$ cat src/rtl/aperture_lookup.sv
// Aperture lookup engine: scans 16-byte descriptors in a shared 512x8 cfg RAM
// to translate a host page index into an SDRAM byte address. The host port always wins the RAM.
module aperture_lookup #(
  parameter int NUM_DESC = 16
) (
  input  logic        clk200,
  input  logic        rst_n,
  input  logic        host_en,
  input  logic        host_we,
  input  logic [8:0]  host_addr,
  input  logic [7:0]  host_wdata,
  output logic [7:0]  host_rdata,
  output logic [8:0]  ram_addr,
  output logic        ram_we,
  output logic [7:0]  ram_wdata,
  input  logic [7:0]  ram_rdata,
  input  logic        lookup_req,
  input  logic [7:0]  lookup_page,
  output logic        lookup_busy,
  output logic        lookup_done,
  output logic        lookup_hit,
  output logic [3:0]  lookup_idx,
  output logic [31:0] lookup_sdram
);

  typedef enum logic [2:0] {IDLE, RD_START, RD_COUNT, CHECK, RD_BASE, DONE} state_t;

  localparam logic [3:0] LAST_IDX = 4'(NUM_DESC - 1);

  state_t      state_q, state_d;
  logic [3:0]  idx_q, idx_d;
  logic [2:0]  k_q, k_d;
  logic [7:0]  page_q, page_d;
  logic [7:0]  start_q, start_d;
  logic [31:0] base_q, base_d;
  logic        hit_pend_q, hit_pend_d;
  logic        cap_vld_q, cap_vld_d;
  logic [2:0]  cap_sel_q, cap_sel_d;
  logic        done_q, done_d;
  logic        hit_q, hit_d;
  logic [3:0]  idx_out_q, idx_out_d;
  logic [31:0] sdram_q, sdram_d;

  logic [8:0]  fsm_addr;
  logic        issue;
  logic        match;
  logic [7:0]  offset;

  // Count bypasses the capture path: it is on ram_rdata during CHECK.
  assign offset = page_q - start_q;
  assign match  = (ram_rdata != 8'h00) && (page_q >= start_q) && (offset < ram_rdata);

  always_comb begin
    state_d    = state_q;
    idx_d      = idx_q;
    k_d        = k_q;
    page_d     = page_q;
    hit_pend_d = hit_pend_q;
    fsm_addr   = 9'h000;
    issue      = 1'b0;
    cap_vld_d  = 1'b0;
    cap_sel_d  = 3'd0;
    done_d     = 1'b0;
    hit_d      = hit_q;
    idx_out_d  = idx_out_q;
    sdram_d    = sdram_q;

    case (state_q)
      IDLE: begin
        if (lookup_req) begin
          page_d  = lookup_page;
          idx_d   = 4'd0;
          state_d = RD_START;
        end
      end
      RD_START: begin
        fsm_addr  = {1'b0, idx_q, 4'h4};
        issue     = !host_en;
        cap_vld_d = issue;
        cap_sel_d = 3'd0;
        if (issue) state_d = RD_COUNT;
      end
      RD_COUNT: begin
        fsm_addr = {1'b0, idx_q, 4'h5};
        issue    = !host_en;
        if (issue) state_d = CHECK;
      end
      CHECK: begin
        hit_pend_d = match;
        if (match) begin
          k_d     = 3'd0;
          state_d = RD_BASE;
        end else if (idx_q == LAST_IDX) begin
          state_d = DONE;
        end else begin
          idx_d   = idx_q + 4'd1;
          state_d = RD_START;
        end
      end
      RD_BASE: begin
        // k==4 is a wait slot for the last byte's capture; no read issued.
        if (k_q[2]) begin
          state_d = DONE;
        end else begin
          fsm_addr  = {1'b0, idx_q, 2'b00, k_q[1:0]};
          issue     = !host_en;
          cap_vld_d = issue;
          cap_sel_d = {1'b1, k_q[1:0]};
          if (issue) k_d = k_q + 3'd1;
        end
      end
      DONE: begin
        done_d    = 1'b1;
        hit_d     = hit_pend_q;
        idx_out_d = hit_pend_q ? idx_q : 4'd0;
        sdram_d   = hit_pend_q ? (base_q + {16'h0000, offset, 8'h00}) : 32'h0;
        state_d   = IDLE;
      end
      default: state_d = IDLE;
    endcase
  end

  always_comb begin
    start_d = start_q;
    base_d  = base_q;
    if (cap_vld_q) begin
      if (cap_sel_q[2]) base_d[8*cap_sel_q[1:0] +: 8] = ram_rdata;
      else              start_d = ram_rdata;
    end
  end

  always_ff @(posedge clk200 or negedge rst_n) begin
    if (!rst_n) begin
      state_q    <= IDLE;
      idx_q      <= 4'd0;
      k_q        <= 3'd0;
      page_q     <= 8'h00;
      start_q    <= 8'h00;
      base_q     <= 32'h0;
      hit_pend_q <= 1'b0;
      cap_vld_q  <= 1'b0;
      cap_sel_q  <= 3'd0;
      done_q     <= 1'b0;
      hit_q      <= 1'b0;
      idx_out_q  <= 4'd0;
      sdram_q    <= 32'h0;
    end else begin
      state_q    <= state_d;
      idx_q      <= idx_d;
      k_q        <= k_d;
      page_q     <= page_d;
      start_q    <= start_d;
      base_q     <= base_d;
      hit_pend_q <= hit_pend_d;
      cap_vld_q  <= cap_vld_d;
      cap_sel_q  <= cap_sel_d;
      done_q     <= done_d;
      hit_q      <= hit_d;
      idx_out_q  <= idx_out_d;
      sdram_q    <= sdram_d;
    end
  end

  assign ram_addr     = host_en ? host_addr : fsm_addr;
  assign ram_we       = host_en & host_we;
  assign ram_wdata    = host_en ? host_wdata : 8'h00;
  assign host_rdata   = ram_rdata;
  assign lookup_busy  = (state_q != IDLE);
  assign lookup_done  = done_q;
  assign lookup_hit   = hit_q;
  assign lookup_idx   = idx_out_q;
  assign lookup_sdram = sdram_q;

endmodule

$ cat config.mk
export PLATFORM = asap7
export DESIGN_NAME = aperture_lookup
export DESIGN_NICKNAME = d
export VERILOG_FILES = /design/src/rtl/aperture_lookup.sv
export SDC_FILE = /design/constraint.sdc
export NUM_CORES = 1
export LEC_CHECK = 0
export BUFFER_PORTS_ARGS = -buffer_cell BUFx2_ASAP7_75t_R
export CORE_UTILIZATION = 55
export CORNER = WC
export CTS_CLUSTER_DIAMETER = 5
export DETAILED_ROUTE_END_ITERATION = 16
export GPL_TIMING_DRIVEN = 1
export PLACE_DENSITY = 0.78
export RECOVER_POWER = 25
export SLEW_MARGIN = 20
export SYNTH_ARGS = -nofsm -noshare
export SYNTH_HDL_FRONTEND = slang
export SYNTH_SLANG_ARGS = --single-unit
$ cat constraint.sdc
# times in ps, capacitances in fF
create_clock -name clk200 -period 1170 [get_ports clk200]
set_clock_uncertainty 10 [all_clocks]
set_input_delay 117 -clock clk200 [delete_from_list [all_inputs] [get_ports clk200]]
set_output_delay 117 -clock clk200 [all_outputs]
set_load 0.5 [all_outputs]
==> results of run 1 <==
==> worst reg2reg max path: cells and delay by family, from the launching register on <==
family	cells	stage delay (ps)
adder cells (fa/ha/maj)	3	298
XOR/XNOR	1	48
flip-flops	1	109
buffers and inverters	3	94
AO/OA/AOI/OAI	3	132
AND/OR/NAND/NOR	4	193
==> layout make-up <==
type	count	area, um2	share of cell area (%)
Timing Repair Buffer	106	7.727	7.364
Inverter	92	4.068	3.877
Clock buffer	12	1.502	1.431
Tap cell	94	2.741	2.612
Sequential cell	101	38.29	36.49
Tie cell	101	4.418	4.210
Clock inverter	4	0.8311	0.7920
Multi-Input combinational cell	428	45.36	43.23
==> worst paths after layout <==
| check | startpoint | endpoint | slack [ps] | cells past startpoint |
|---|---|---|---|---|
| hold / removal | rst_n | base_q[31] | 30 | 1 |
| max in group asynchronous | rst_n | k_q[0] | 780 | 2 |
| hold reg to reg | lookup_sdram[0] | lookup_sdram[0] | 71 | 1 |
| setup / recovery | start_q[0] | lookup_sdram[21] | 260 | 14 |
| setup reg to reg | start_q[0] | lookup_sdram[21] | 260 | 14 |
| min in group clk200 | lookup_page[0] | page_q[0] | 34 | 2 |
==> cell usage after synthesis, types with 2 or more instances <==
| cell type | n | share of area (%) |
|---|---|---|
| INVx1 | 90 | 4.3 |
| AO31x2 | 4 | 1.0 |
| AO21x1 | 68 | 6.5 |
| AO32x1 | 9 | 1.2 |
| OAI21x1 | 22 | 2.8 |
| XNOR2x2 | 20 | 3.5 |
| NOR3x1 | 2 | 0.35 |
| BUFx3 | 2 | 0.19 |
| FAx1 | 3 | 0.67 |
| AOI22x1 | 2 | 0.32 |
| AND4x1 | 7 | 0.78 |
| AND3x1 | 20 | 1.9 |
| DFFASRHQNx1 | 101 | 42 |
| AO221x1 | 3 | 0.48 |
| OA21x2 | 17 | 1.9 |
| AND2x2 | 38 | 3.6 |
| NOR2x1 | 52 | 5.0 |
| BUFx2 | 44 | 3.5 |
| OR5x1 | 4 | 0.51 |
| XOR2x2 | 8 | 1.4 |
| OR3x1 | 39 | 3.7 |
| MAJx2 | 18 | 2.6 |
| OR4x1 | 8 | 0.89 |
| OR2x2 | 11 | 1.1 |
| AOI211x1 | 5 | 0.96 |
| AO22x1 | 16 | 2.3 |
| AOI21x1 | 5 | 0.64 |
| OA222x2 | 2 | 0.38 |
| OA211x2 | 9 | 1.2 |
| OA22x2 | 2 | 0.32 |
| NAND2x1 | 29 | 2.8 |
==> routing by layer <==
layer  global-route usage [%]  vias to the layer above
M7                          0                        -
M6                          0                        0
M5                      3.467                        0
M4                      2.151                       78
M3                      21.64                      404
M2                      22.19                     3539
M1                          -                     2468
==> registers in the layout, indices dropped and copies added, names as in the netlist <==
register	cells
page_q	8
cap_vld_q	1
lookup_hit	1
lookup_idx	4
k_q	3
state_q	3
cap_sel_q	3
lookup_sdram	32
base_q	32
start_q	8
lookup_done	1
hit_pend_q	1
idx_q	4
==> kinds of logic after synthesis <==
logic type	synth area share (%)
AO/OA/AOI/OAI	20.56
AND/OR/NAND/NOR	20.96
flip-flops	41.96
other	0.04793
buffers and inverters	8.292
adder cells (fa/ha/maj)	3.259
XOR/XNOR	4.921
==> power groups by stage <==
| stage | clock, mW | combinational [mW] | sequential (mW) |
|---|---|---|---|
| global placement | 0 | 0.208 | 0.0965 |
| CTS | 0.0491 | 0.213 | 0.0953 |
| finish | 0.0490 | 0.213 | 0.0955 |
| global route | 0.0513 | 0.223 | 0.0970 |
| detailed placement | 0 | 0.212 | 0.0971 |
| floorplan | 0 | 0.192 | 0.0914 |
==> key figures, run 1 <==
Outcome
  – Status: finished with violations
  – Failing checks: slew limit

Yosys
  – Cells after Synth: 669
  – Post-Synthesis Cell Area: 91.26 um2
  – Seq/Total Area, Yosys: 41.96%
  – Top FF cell, synth: DFFASRHQNx1
  – Synthesized area per cell: 0.1364 um2
  – Asr flop ratio synth: 100.0%
  – Distinct cells, synth: 40
  – Total number of yosys warnings: 1
  – Yosys reg bits: 101

Floorplanning
  – Starting Density: 55.95%
  – Top Ports: 103
  – Horiz. Die Dim: 14.88 um
  – Rows: 47
  – Die area: 221.4 um2
  – Die Y: 14.88 um
  – CORE AREA: 163.1 um2

Clock tree
  – Clock sink count: 101
  – Clock root buffer: BUFx4
  – Number of gates resized after cts: 0
  – Setup repair bufs after CTS: 0
  – CTS max path bufs: 2
  – TritonCTS clock tree: done
  – Clk Latency, worst-skew pair: 97 ps
  – CTS Buf Count: 9
  – Hold buffers post-CTS: 0
  – H-tree depth: 3
  – Worst-path clk slew: 46 ps

GRT
  – Gr ovfl total: 0
  – Pin count of the biggest net entering global routing: 75
  – First-pass GRT wire length: 2940 um
  – Number of global-route vias before repair: 5964
  – Total track usage: 10.14%

Setup path
  – Crit path DAT: 971 ps
  – Crit-path slowest cell: FAx1
  – Crit-path max cell delay: 149 ps
  – CP top delay family: adder cells
  – Crit path kind: flop to flop
  – Startpoint Class: flop
  – Crit-path cells: INVx1, AND2x2, FAx1, FAx1, INVx1, FAx1, INVx1, OA211x2, OR4x1, AND5x1, AND4x1, AO21x1, XNOR2x2, AO22x1
  – Worst Path Required: 1231 ps
  – Setup crit end kind: flop
  – CP max FO: 5
  – CP Buf/Inv Count: 3

Pwr
  – PwrDens: 3410 nW/um2
  – Combinational share of power: 59.6%
  – Clock group share of total power: 13.7%
  – Pwr Total: 0.3579 mW
  – Worst VDD drop: 0.001895 V
  – Power Internal: 0.2032 mW
  – P_leak: 1092 nW
  – P_sw: 0.1536 mW
  – Sequential power share: 26.7%
  – Switching share of total power: 42.92%

Finish
  – FILL cells: 875
  – Post-Route Utilization: 64.34%
  – Final net count: 880
  – Post-route cell area: 104.9 um2
  – Antenna diode count: 0
  – Share of layout cells above drive strength 1: 30.21%
  – Post-Layout Cell Count: 938
  – Commonest cells after routing, fill and taps aside: 106 x BUFx2, 101 x DFFASRHQNx1, 101 x TIEHIx1
  – Commonest non-fill, non-tap cell in the layout: BUFx2
  – Area growth syn-to-layout: 14.99%

Placement
  – Post-Place Setup Slack: 270.0 ps
  – Cell area after placement: 102.7 um2
  – Placed Cells: 922
  – HPWL after DPL: 1363 um
  – Port bufs: 102
  – Routability cong.: 0.5547

Timing
  – Tmin final: 910.3 ps
  – Fmax: 1099 MHz
  – Setup TNS: 0 ps
  – WHS: 30.15 ps
  – Fin crit share: 77.80%
  – Least-Margin Pin Slew: 530.5 ps
  – Final Hold Vio Count: 0
  – Setup ws final: 259.7 ps
  – Pins Over Slew Limit: 75
  – RSZ-0062 raised after global routing: false
  – Final setup viols: 0
  – Slew headroom: -65.79%

Detailed routing
  – DR WL M3: 960 um
  – WL M4: 170 um
  – Residual DRC: 0
  – M2 wire length: 630 um
  – Antenna Nets Post-Route: 0
  – Via count: 6489
  – Drt first-iter violations: 151
  – WL per Instance: 1.955 um
  – DR vias/cell: 6.918
  – Total Wirelength: 1834 um
  – Top Metal Used: M5
  – Initial DRT Pass Iterations: 4

Run
  – Max-Cap Viols: 0

Min path
  – Tightest Hold Check Type: input port to async pin
Power figures use the tool's default switching activity.
==> inputs of run 2 (changes only) <==
--- a/config.mk
+++ b/config.mk
@@ -5,13 +5,14 @@
 export SDC_FILE = /design/constraint.sdc
 export NUM_CORES = 1
 export LEC_CHECK = 0
+export ABC_AREA = 1
 export BUFFER_PORTS_ARGS = -buffer_cell BUFx2_ASAP7_75t_R
-export CORE_UTILIZATION = 55
+export CORE_UTILIZATION = 53
 export CORNER = WC
 export CTS_CLUSTER_DIAMETER = 5
 export DETAILED_ROUTE_END_ITERATION = 16
 export GPL_TIMING_DRIVEN = 1
-export PLACE_DENSITY = 0.78
+export PLACE_DENSITY = 0.79
 export RECOVER_POWER = 25
 export SLEW_MARGIN = 20
 export SYNTH_ARGS = -nofsm -noshare
==> constraint.sdc (replaced) <==
# times in ps, capacitances in fF
create_clock -name clk200 -period 810 [get_ports clk200]
set_clock_uncertainty 10 [all_clocks]
set_input_delay 81 -clock clk200 [delete_from_list [all_inputs] [get_ports clk200]]
set_output_delay 81 -clock clk200 [all_outputs]
set_load 0.5 [all_outputs]
==> key figures, run 2 <==
Floorplanning
  – Die Y: 15.42 um (was 14.88 um)
  – CORE AREA: 176.5 um2 (was 163.1 um2)
  – Starting Density: 54.06% (was 55.95%)
  – Horiz. Die Dim: 15.42 um (was 14.88 um)
  – Top Ports: 103 (unchanged)
  – Rows: 49 (was 47)
  – Die area: 237.7 um2 (was 221.4 um2)

Timing
  – Setup TNS: 0 ps (unchanged)
  – Final setup viols: 0 (unchanged)
  – Fmax: 1374 MHz (was 1099 MHz)
  – Pins Over Slew Limit: 68 (was 75)
  – Tmin final: 727.9 ps (was 910.3 ps)
  – Least-Margin Pin Slew: 462.4 ps (was 530.5 ps)
  – Final Hold Vio Count: 0 (unchanged)
  – Slew headroom: -44.50% (was -65.79%)
  – WHS: 13.95 ps (was 30.15 ps)
  – Fin crit share: 89.86% (was 77.80%)
  – RSZ-0062 raised after global routing: false (unchanged)
  – Setup ws final: 82.11 ps (was 259.7 ps)

Yosys
  – Area fraction of the dominant cell type after synthesis: 40.13% (was 41.96%)
  – Largest family of logic cells by synthesized area: simple AND/OR/NAND/NOR gates (unchanged)
  – Synthesized area per cell: 0.1325 um2 (was 0.1364 um2)
  – Post-synthesis xor/xnor area fraction: 4.264% (was 4.921%)
  – Top-count cell post-synth: INVx1 (was DFFASRHQNx1)
  – Top FF cell, synth: DFFASRHQNx1 (unchanged)
  – Post-Synthesis Cell Area: 95.40 um2 (was 91.26 um2)
  – Largest cells by area after synthesis: DFFASRHQNx1 40%, NOR2x1 8.1%, AO21x1 6.1% (was DFFASRHQNx1 42%, AO21x1 6.5%, NOR2x1 5.0%)
  – Distinct cells, synth: 41 (was 40)
  – Yosys reg bits: 101 (unchanged)
  – Synth top cells by count: 128 x INVx1, 101 x DFFASRHQNx1, 88 x NOR2x1 (was 101 x DFFASRHQNx1, 90 x INVx1, 68 x AO21x1)
  – Seq/Total Area, Yosys: 40.13% (was 41.96%)
  – Cells after Synth: 720 (was 669)
  – Post-synthesis simple-gate area fraction: 23.72% (was 20.96%)
  – Asr flop ratio synth: 100.0% (unchanged)
  – Total number of yosys warnings: 1 (unchanged)
  – Adder-Cell Fraction of Synth Area: 1.330% (was 3.259%)
  – Cell accounting for the most synthesized area: DFFASRHQNx1 (unchanged)
  – Compound-Gate Fraction of Synth Area: 20.77% (was 20.56%)

Finish
  – Area growth syn-to-layout: 15.50% (was 14.99%)
  – Post-Layout Cell Count: 1014 (was 938)
  – Post-Route Utilization: 62.44% (was 64.34%)
  – FILL cells: 983 (was 875)
  – Post-route cell area: 110.2 um2 (was 104.9 um2)
  – Commonest non-fill, non-tap cell in the layout: INVx1 (was BUFx2)
  – Final net count: 952 (was 880)
  – Antenna diode count: 0 (unchanged)
  – Share of layout cells above drive strength 1: 24.13% (was 30.21%)
  – Commonest cells after routing, fill and taps aside: 128 x INVx1, 117 x BUFx2, 101 x DFFASRHQNx1, 101 x TIEHIx1, 88 x NOR2x1 (was 106 x BUFx2, 101 x DFFASRHQNx1, 101 x TIEHIx1)

GRT
  – Number of global-route vias before repair: 6023 (was 5964)
  – Pin count of the biggest net entering global routing: 68 (was 75)
  – Gr ovfl total: 0 (unchanged)
  – First-pass GRT wire length: 2872 um (was 2940 um)
  – Total track usage: 9.135% (was 10.14%)

Detailed routing
  – Total Wirelength: 1753 um (was 1834 um)
  – Drt first-iter violations: 128 (was 151)
  – Initial DRT Pass Iterations: 4 (unchanged)
  – Via count: 6488 (was 6489)
  – Antenna Nets Post-Route: 0 (unchanged)
  – WL per Instance: 1.729 um (was 1.955 um)
  – DR vias/cell: 6.398 (was 6.918)
  – Residual DRC: 0 (unchanged)

Clock tree
  – H-tree depth: 3 (unchanged)
  – CTS max path bufs: 2 (unchanged)
  – Number of gates resized after cts: 0 (unchanged)
  – Worst-path clk slew: 49 ps (was 46 ps)
  – Clk Latency, worst-skew pair: 99 ps (was 97 ps)
  – Clock root buffer: BUFx4 (unchanged)
  – Clock sink count: 101 (unchanged)
  – TritonCTS clock tree: done (unchanged)
  – CTS Buf Count: 9 (unchanged)

Setup path
  – Top cell by count, worst path: OAI21x1
  – Worst Path Required: 863 ps (was 1231 ps)
  – Setup crit end kind: flop (unchanged)
  – Critical R2R Launch: page_q[0] (was start_q[0])
  – Crit-path slowest cell: FAx1 (unchanged)
  – Crit-path max cell delay: 101 ps (was 149 ps)
  – Register-to-Register Path Depth: 14 (unchanged)
  – Crit path kind: flop to flop (unchanged)
  – Endpoint of the worst-slack reg-to-reg timing path: lookup_sdram[28] (was lookup_sdram[21])
  – Reg-to-reg setup timing slack: 82 ps (was 260 ps)
  – Crit-path cells: INVx1, NOR2x2, FAx1, BUFx3, FAx1, INVx1, MAJx2, AOI21x1, NOR2x2, OAI21x1, OAI21x1, AND3x1, XOR2x1, OAI21x1 (was INVx1, AND2x2, FAx1, FAx1, INVx1, FAx1, INVx1, OA211x2, OR4x1, AND5x1, AND4x1, AO21x1, XNOR2x2, AO22x1)
  – Crit path DAT: 781 ps (was 971 ps)
  – CP max FO: 8 (was 5)
  – Startpoint Class: flop (unchanged)

Placement
  – Routability cong.: 0.5471 (was 0.5547)
  – HPWL after DPL: 1382 um (was 1363 um)
  – Placed Cells: 988 (was 922)
  – Cell area after placement: 107.4 um2 (was 102.7 um2)
  – Post-Place Setup Slack: 31.23 ps (was 270.0 ps)
  – Port bufs: 102 (unchanged)

Min path
  – Hold_sp: ram_rdata[4]
  – Hold path cells: 2
  – End of the worst hold path: base_q[28]
  – Tightest Hold Check Type: input port to flop (was input port to async pin)

Pwr
  – PwrDens: 5405 nW/um2 (was 3410 nW/um2)
  – Worst VDD drop: 0.002264 V (was 0.001895 V)
  – P_leak: 1104 nW (was 1092 nW)
  – Pwr Total: 0.5955 mW (was 0.3579 mW)

Outcome
  – Status: finished with violations (unchanged)
  – Failing checks: slew limit (unchanged)

Run
  – Max-Cap Viols: 0 (unchanged)
[run 2: cell count changes in the layout (fill, tap and decap cells not counted), sizes merged, moves of 9 or more]
cell	before	now
OAI22	1	17
NAND2	29	59
BUF	118	130
MAJ	18	5
AND2	38	23
OR3	39	7
OA211	9	0
INV	94	138
XNOR2	20	9
NOR2	52	97
OAI21	22	37
AOI21	5	26
NAND3	1	10
OR2	11	1
[run 2: repair_timing]
action / 4_1_cts / 5_1_grt
hold buffers: 9 / 0
setup buffers: 0 / 1
endpoints found under the hold margin: 42 / 0
setup endpoints to repair: 0 / 3
[run 2: cell type report]
class | instances | area [um2] | share of cell area [%]
tap | 98 | 2.858 | 2.594
tie | 101 | 4.418 | 4.010
clock buffer | 12 | 1.502 | 1.363
inverter | 135 | 6.080 | 5.518
clock inverter | 4 | 0.6415 | 0.5822
timing repair buffer | 118 | 8.617 | 7.821
sequential | 101 | 38.29 | 34.75
multi-input combinational | 445 | 47.78 | 43.36
[run 2: worst max path at each step]
stage	start	endpoint	slack (ps)	depth (start not counted)
global placement	page_q[0]	lookup_sdram[24]	44	13
floorplan	page_q[0]	lookup_sdram[24]	67	13
global route	page_q[0]	lookup_sdram[28]	44	14
CTS	page_q[0]	lookup_sdram[28]	24	13
finish	page_q[0]	lookup_sdram[28]	82	14
detailed placement	page_q[0]	lookup_sdram[28]	31	13
[run 2: critical path, delay by kind of cell, from the launching register on]
family,cells,cell delay [ps]
XOR/XNOR,1,40
adder cells (fa/ha/maj),3,188
buffers and inverters,3,109
flip-flops,1,100
AO/OA/AOI/OAI,4,147
AND/OR/NAND/NOR,3,94
[run 2: cell families after synthesis]
group / after synthesis
adders and majority gates: 8
other: 1
buffers and inverters: 173
and+or+nand+nor: 232
AOI/OAI and AO/OA: 180
xor gates and xnor gates: 25
DFF: 101
[run 2: layer usage]
metal | routed length (um) | up-vias | part of all wire (%) | global-route usage, %
M4 | 137 | 81 | 7.8 | 1.973
M1 | - | 2551 | - | -
M3 | 896 | 333 | 51 | 18.95
M6 | 0 | 0 | 0 | 0
M5 | 66 | 0 | 3.8 | 2.830
M7 | 0 | - | 0 | 0
M2 | 652 | 3523 | 37 | 20.77
[run 2: report_power, final]
part | internal, mW | switching, mW | total [mW]
combinational | 0.158 | 0.225 | 0.384
clock | 0.0299 | 0.0409 | 0.0709
sequential | 0.115 | 0.0258 | 0.141
